<file path="src/rtl/mem_port_arbiter.sv">
// Purpose : shares one single-port sync-read memory between fetch (I) and load/store (D).
// Latency : grant is combinational in the request cycle; read data returns 1 cycle after grant.
// Backpressure: a requester holds req/operands until it sees its gnt; the loser simply waits.
//
// Ports:
//   clk, rst                     clock, asynchronous active-high reset
//   i_req/i_addr                 fetch request (read only)
//   i_gnt/i_rvalid/i_rdata       fetch accept, fetch data valid, fetch data
//   d_req/d_we/d_addr/d_wdata    load/store request
//   d_gnt/d_rvalid/d_rdata       load/store accept, load data valid, load data
//   m_addr/m_in/m_we/m_out       memory port (m_out is the memory's registered read data)
//
// Build option: ARB_ROUND_ROBIN_EN selects alternating priority on conflicts instead of
// fixed D priority with the I starvation guard (stall_cnt / MAX_STALL).
module mem_port_arbiter #(
  parameter int WIDTH     = 32,
  parameter int MAX_STALL = 4
) (
  input  logic             clk,
  input  logic             rst,
  input  logic             i_req,
  input  logic [31:0]      i_addr,
  output logic             i_gnt,
  output logic             i_rvalid,
  output logic [WIDTH-1:0] i_rdata,
  input  logic             d_req,
  input  logic             d_we,
  input  logic [31:0]      d_addr,
  input  logic [WIDTH-1:0] d_wdata,
  output logic             d_gnt,
  output logic             d_rvalid,
  output logic [WIDTH-1:0] d_rdata,
  output logic [31:0]      m_addr,
  output logic [WIDTH-1:0] m_in,
  output logic             m_we,
  input  logic [WIDTH-1:0] m_out
);

  logic        i_win;
  logic        d_win;
  logic        prefer_i;   // on a conflict, I takes the port when set
  logic [31:0] last_addr;  // address of the most recent grant, held while idle
  logic [1:0]  owner;      // {I read in flight, D read in flight}

`ifdef ARB_ROUND_ROBIN_EN
  // Remembers who won the last conflict; reset to I so D wins the first one.
  logic last_winner_i;

  always_ff @(posedge clk or posedge rst) begin
    if (rst) begin
      last_winner_i <= 1'b1;
    end else if (i_req && d_req) begin
      last_winner_i <= i_win;
    end
  end

  assign prefer_i = ~last_winner_i;
`else
  localparam logic [7:0] STALL_MAX = 8'(MAX_STALL);

  // Counts consecutive cycles I asked and lost; once it reaches STALL_MAX
  // I is forced through on the next conflict.
  logic [7:0] stall_cnt;

  always_ff @(posedge clk or posedge rst) begin
    if (rst) begin
      stall_cnt <= 8'd0;
    end else if (!i_req || i_win) begin
      stall_cnt <= 8'd0;
    end else if (d_win && (stall_cnt != STALL_MAX)) begin
      stall_cnt <= stall_cnt + 8'd1;
    end
  end

  assign prefer_i = (stall_cnt == STALL_MAX);
`endif

  // Arbitration: nothing is granted while reset is high, so no access can
  // start and m_we stays low.
  always_comb begin
    i_win = 1'b0;
    d_win = 1'b0;
    if (!rst) begin
      if (i_req && d_req) begin
        i_win = prefer_i;
        d_win = ~prefer_i;
      end else begin
        i_win = i_req;
        d_win = d_req;
      end
    end
  end

  assign i_gnt = i_win;
  assign d_gnt = d_win;

  // Memory port drive.
  always_comb begin
    m_addr = last_addr;
    m_in   = '0;
    m_we   = 1'b0;
    if (d_win) begin
      m_addr = d_addr;
      m_in   = d_wdata;
      m_we   = d_we;
    end else if (i_win) begin
      m_addr = i_addr;
    end
  end

  // Address hold and response ownership. The owner register lines up with the
  // memory's one-cycle registered read, so rvalid coincides with m_out.
  always_ff @(posedge clk or posedge rst) begin
    if (rst) begin
      last_addr <= 32'd0;
      owner     <= 2'b00;
    end else begin
      if (i_win || d_win) begin
        last_addr <= m_addr;
      end
      owner <= {i_win, d_win & ~d_we};
    end
  end

  assign i_rvalid = owner[1];
  assign d_rvalid = owner[0];
  assign i_rdata  = m_out;
  assign d_rdata  = m_out;

endmodule

</file>
<file path="config.mk">
export PLATFORM = ihp-sg13g2
export DESIGN_NAME = mem_port_arbiter
export DESIGN_NICKNAME = d
export VERILOG_FILES = /design/src/rtl/mem_port_arbiter.sv
export SDC_FILE = /design/constraint.sdc
export NUM_CORES = 1
export LEC_CHECK = 0
export ABC_AREA = 1
export BUFFER_PORTS_ARGS = -buffer_cell sg13g2_buf_4
export CORE_ASPECT_RATIO = 1.1
export CORE_UTILIZATION = 45
export DETAILED_ROUTE_END_ITERATION = 10
export PLACE_DENSITY = 0.95
export RECOVER_POWER = 25
export SLEW_MARGIN = 30
export SYNTH_ARGS = -nofsm -noshare
export SYNTH_HDL_FRONTEND = slang
export SYNTH_SLANG_ARGS = --single-unit
</file>
<file path="constraint.sdc">
create_clock -name clk -period 3 [get_ports clk]
set_input_delay 0.3 -clock clk [delete_from_list [all_inputs] [get_ports clk]]
set_output_delay 0.3 -clock clk [all_outputs]
set_load 0.05 [all_outputs]
</file>
## Word-level counts from Yosys, hierarchy flattened

Cells that the tools add are included.

- Reduce and logical (&&, ||, !) cells: 6
- Multiplexer cells: 10
- Bitwise operators: 3
- $add $sub $neg: 1
- Eq/ne operators: 2

Operators by type and width:

| kind | number |
|---|---|
| 32-bit 2-to-1 mux | 3 |
| 8-bit 2-to-1 mux | 2 |
| 8-bit by 1-bit adder with 8-bit output, second input constant | 1 |
| 8-bit by 3-bit equality test with 1-bit output, second input constant | 1 |
| 8-bit by 3-bit inequality test with 1-bit output, second input constant | 1 |
| 1-bit 2-to-1 mux | 5 |
| 1-bit logical AND | 2 |
| 1-bit logical OR | 2 |
| 1-bit inverter | 2 |
| 2-bit nonzero test | 1 |
| 1-bit AND | 1 |
| 1-bit zero test | 1 |

- Bits of input ports: 133
- Output and inout port bits: 133
- Register bits after elaboration: 42

## Depth between registers and ports, before layout

- Depth after elaboration: 7
- Mapped depth: 8

## Worst setup path after synthesis

Ideal clock, no wire load.

- Kind: input-to-output
- From: in rst
- To: out m_addr[0]
- Arrival: 1710 ps
- Required time: 2700 ps
- Setup slack: 990 ps
- Cell stages on the path: 6
- Cell sequence: inv_1 -> o21ai_1 -> buf_1 -> buf_1 -> nand2_1 -> nand3_1

- Word-level cells in the longest chain between the ends: 3
- Elaborated cells on any way between the ends: 4
- Those cells by class: mux: 4

RTL lines:

| what | RTL line | source |
|---|---|---|
| start, declared | 20 | `input logic rst,` |
| 1-bit 2-to-1 mux | 83 | `if (!rst) begin` |
| 32-bit 2-to-1 mux | 106 | `end else if (i_win) begin` |
| 32-bit 2-to-1 mux (*) | 102 | `if (d_win) begin` |
| end, declared | 33 | `output logic [31:0] m_addr,` |

Every way passes the cells marked *; elsewhere a longest branch is shown, timed or not.

## Worst setup path in the final report

- From: reg stall_cnt[2]
- To: out m_addr[10]

- Word-level cells in the longest chain between the ends: 5
- Elaborated cells on any way between the ends: 8
- Those cells by class: eq/ne: 1; mux: 6; bitwise: 1

RTL lines:

| what | RTL line | source |
|---|---|---|
| start, declared | 63 | `logic [7:0] stall_cnt;` |
| start signal, assigned | 71 | `stall_cnt <= stall_cnt + 8'd1;` |
| 8-bit by 3-bit equality test with 1-bit output (*) | 75 | `assign prefer_i = (stall_cnt == STALL_MAX);` |
| 1-bit 2-to-1 mux or 1-bit inverter (tied branches) | 84, 86 |  |
| 1-bit 2-to-1 mux, on equally long branches | 83, 84 |  |
| 32-bit 2-to-1 mux or 1-bit 2-to-1 mux (tied branches) | 106, 83 |  |
| 32-bit 2-to-1 mux (*) | 102 |  |

Marks and branches as above.

==> results by group <==
Status
  • Status: complete, no violations

Placed design
  • I/O Buffers: 169
  • Final RePlAce weighted congestion: 0.6419
  • Final HPWL DP: 12.69 mm
  • Placed cell count: 496

Logic synthesis
  • Cell count after synthesis: 380
  • Most common cell in the synthesized netlist: nand3_1
  • YS warnings: 1
  • Ys flop type: dfrbpq_1
  • Top post-synthesis cells by count: nand3_1, buf_1, nand2_1
  • Post-Syn Nets: 513
  • Number of synthesized register bits: 42
  • Seq/Total Area, Yosys: 40.20%
  • Post-synthesis cell type count: 20
  • Mapped cell area: 5118 um^2
  • Largest area contributor in the netlist: dfrbpq_1
  • Top cells by area, synth: dfrbpq_1, nand3_1, buf_1, nor2b_2, nand2_1
  • Syn avg cell area: 13.47 um^2
  • Post-synth top area share: 40.20%

Die
  • Tap cell count: 0
  • Placeable Area: 11100 um^2
  • Die width: 136.7 um
  • Num rows: 29
  • Die area: 20070 um^2
  • Initial Utilization: 46.10%
  • Num ports: 266
  • Die height: 146.9 um

Clocking
  • CTS sink cnt: 42
  • Register clock-pin slew on the reported worst setup and hold paths: 0.04 ns
  • Worst-Skew Late Latency: 0.23 ns
  • Root buffer cell: buf_4
  • CTS resizes: 0
  • # hold bufs at CTS: 0
  • Num CTS Buffers: 9
  • CTS tree: built
  • Setup bufs post-CTS: 0
  • CTS H-tree lvls: 3
  • Clk buf depth: 2

Timing
  • Max Transition Viols Final: 0
  • Final Hold Viols: 0
  • Post-route clock period utilization: 67.38%
  • Final setup viols: 0
  • RSZ-0062 raised after global routing: no
  • Pins over their fanout limit: 0
  • Fmax: 0.4947 GHz
  • Layout Skew: 0.002786 ns
  • Worst slew pin tran: 0.3594 ns
  • Slew margin rel.: 85.67%
  • Setup TNS: 0 ns
  • Minimum clock period: 2.021 ns

Critical path
  • Crit path max fanout: 8
  • Setup crit start kind: flip-flop
  • Critical Path RT: 2.70 ns
  • Crit path kind: flip-flop to primary output
  • Worst Setup End Kind: primary output
  • Crit path DAT: 1.72 ns

Global route
  • Initial antenna violation count: 0
  • GRT Util Overall: 9.801%
  • Largest net degree at the start of global routing: 9
  • Congestion Overflow GR: 0
  • First-pass GRT wire length: 21.46 mm
  • Vias in the first global route: 3060

Power
  • Pwr/cell area: 212.3 nW/um^2
  • VDD IR max: 1811 uV
  • Static Leak: 310.0 nW

Route
  • Overall routed net length: 14.56 mm
  • Initial DRC count: 232
  • DRT antenna net count: 0
  • Pre-antenna DRT Iters: 4
  • Vias/cell: 5.669
  • # DRC: 0
  • Mean routed wirelength per cell: 28.50 um
  • DR vias: 2897

Final layout
  • Ant. Diodes: 0
  • Layout Area Growth over Synthesis: 40.94%
  • Share of cells above drive strength 1: 42.86%
  • Final #Nets: 640
  • Post-Layout Cell Count: 511

Flow run
  • Max cap viols: 0

Hold path
  • Hold Crit Class: input pin to flip-flop
## power by group
group | total, mW | internal (mW) | switching, mW
combinational | 0.443 | 0.193 | 0.249
clock | 0.243 | 0.116 | 0.127
sequential | 0.846 | 0.831 | 0.0145
total | 1.53 | 1.14 | 0.391
## cell families after synthesis
group	after synthesis	synth area share, %
buffers and inverters	93	15.46
AO/OA/AOI/OAI	6	1.063
XOR/XNOR	3	0.8508
AND/OR/NAND/NOR	236	42.43
flip-flops	42	40.20
## state kept, by name (all words and copies together), names as in the netlist
name and cells:
stall_cnt 8, owner 2, last_addr 32
## critical path: stages, from the launching register on
cell,delay [ns]
dfrbpq_1,0.23
inv_2,0.04
nor2_2,0.05
nand2_2,0.07
o21ai_1,0.31
buf_1,0.23
buf_1,0.20
nand3_1,0.14
nand3_1,0.08
buf_4,0.14
## final timing paths
path                               from            end  slack [ns]  cells past startpoint
hold / removal                     d_we       owner[0]        0.20                      2
setup reg to reg           stall_cnt[2]  last_addr[24]        1.53                      8
max in group asynchronous           rst  last_addr[16]        1.86                      5
min in group asynchronous           rst  last_addr[30]        0.62                      3
setup / recovery           stall_cnt[2]     m_addr[10]        0.98                      9
hold reg to reg            stall_cnt[1]   stall_cnt[1]        0.32                      2
## layer usage
layer,vias to the layer above,global-route usage [%],wire [um]
Metal5,-,0,6
Metal4,4,0.5204,518
Metal3,100,15.38,6617
Metal2,1302,24.16,7420
Metal1,1491,-,-
## layout make-up
cell class,instances,area (um^2)
clock buffer,9,130.6
timing repair buffer,200,2671
inverter,9,52.62
sequential,42,2058
clock inverter,6,32.66
fill,560,3888
multi-input combinational,245,2270
## metrics by stage
stage	area [um^2]	total power [mW]	setup slack (ns)	utilization (%)	hold slack, ns
3_5_place_dp	7058	1.299	1.214	63.57	0.3181
6_report	7214	1.531	0.9787	64.98	0.1982
4_1_cts	7221	1.539	0.9556	65.04	0.1912
5_1_grt	7214	1.593	0.7855	64.98	0.1702
3_3_place_gp	7058	1.288	1.322	63.57	0.3024
2_1_floorplan	5118	1.195	0.9904	-	0.2850
## placed cells by master, fill, tap and decap left out
master    netlist  layout
buf_4           4     177
inv_2           2       2
a21oi_1         4       4
nor3_1          2       2
nor2_1          9       9
buf_1          73      32
nor2_2          8       8
nand2_1        45      45
nand3b_1        1       1
o21ai_1         2       2
nor2b_1         8       8
nand4_1         1       1
nand3_1       130     130
nand2_2         4       4
inv_1           7      13
nor2b_2        28      28
dfrbpq_1       42      42
xnor2_1         3       3
Note: power is estimated with default switching activity, not from simulation.
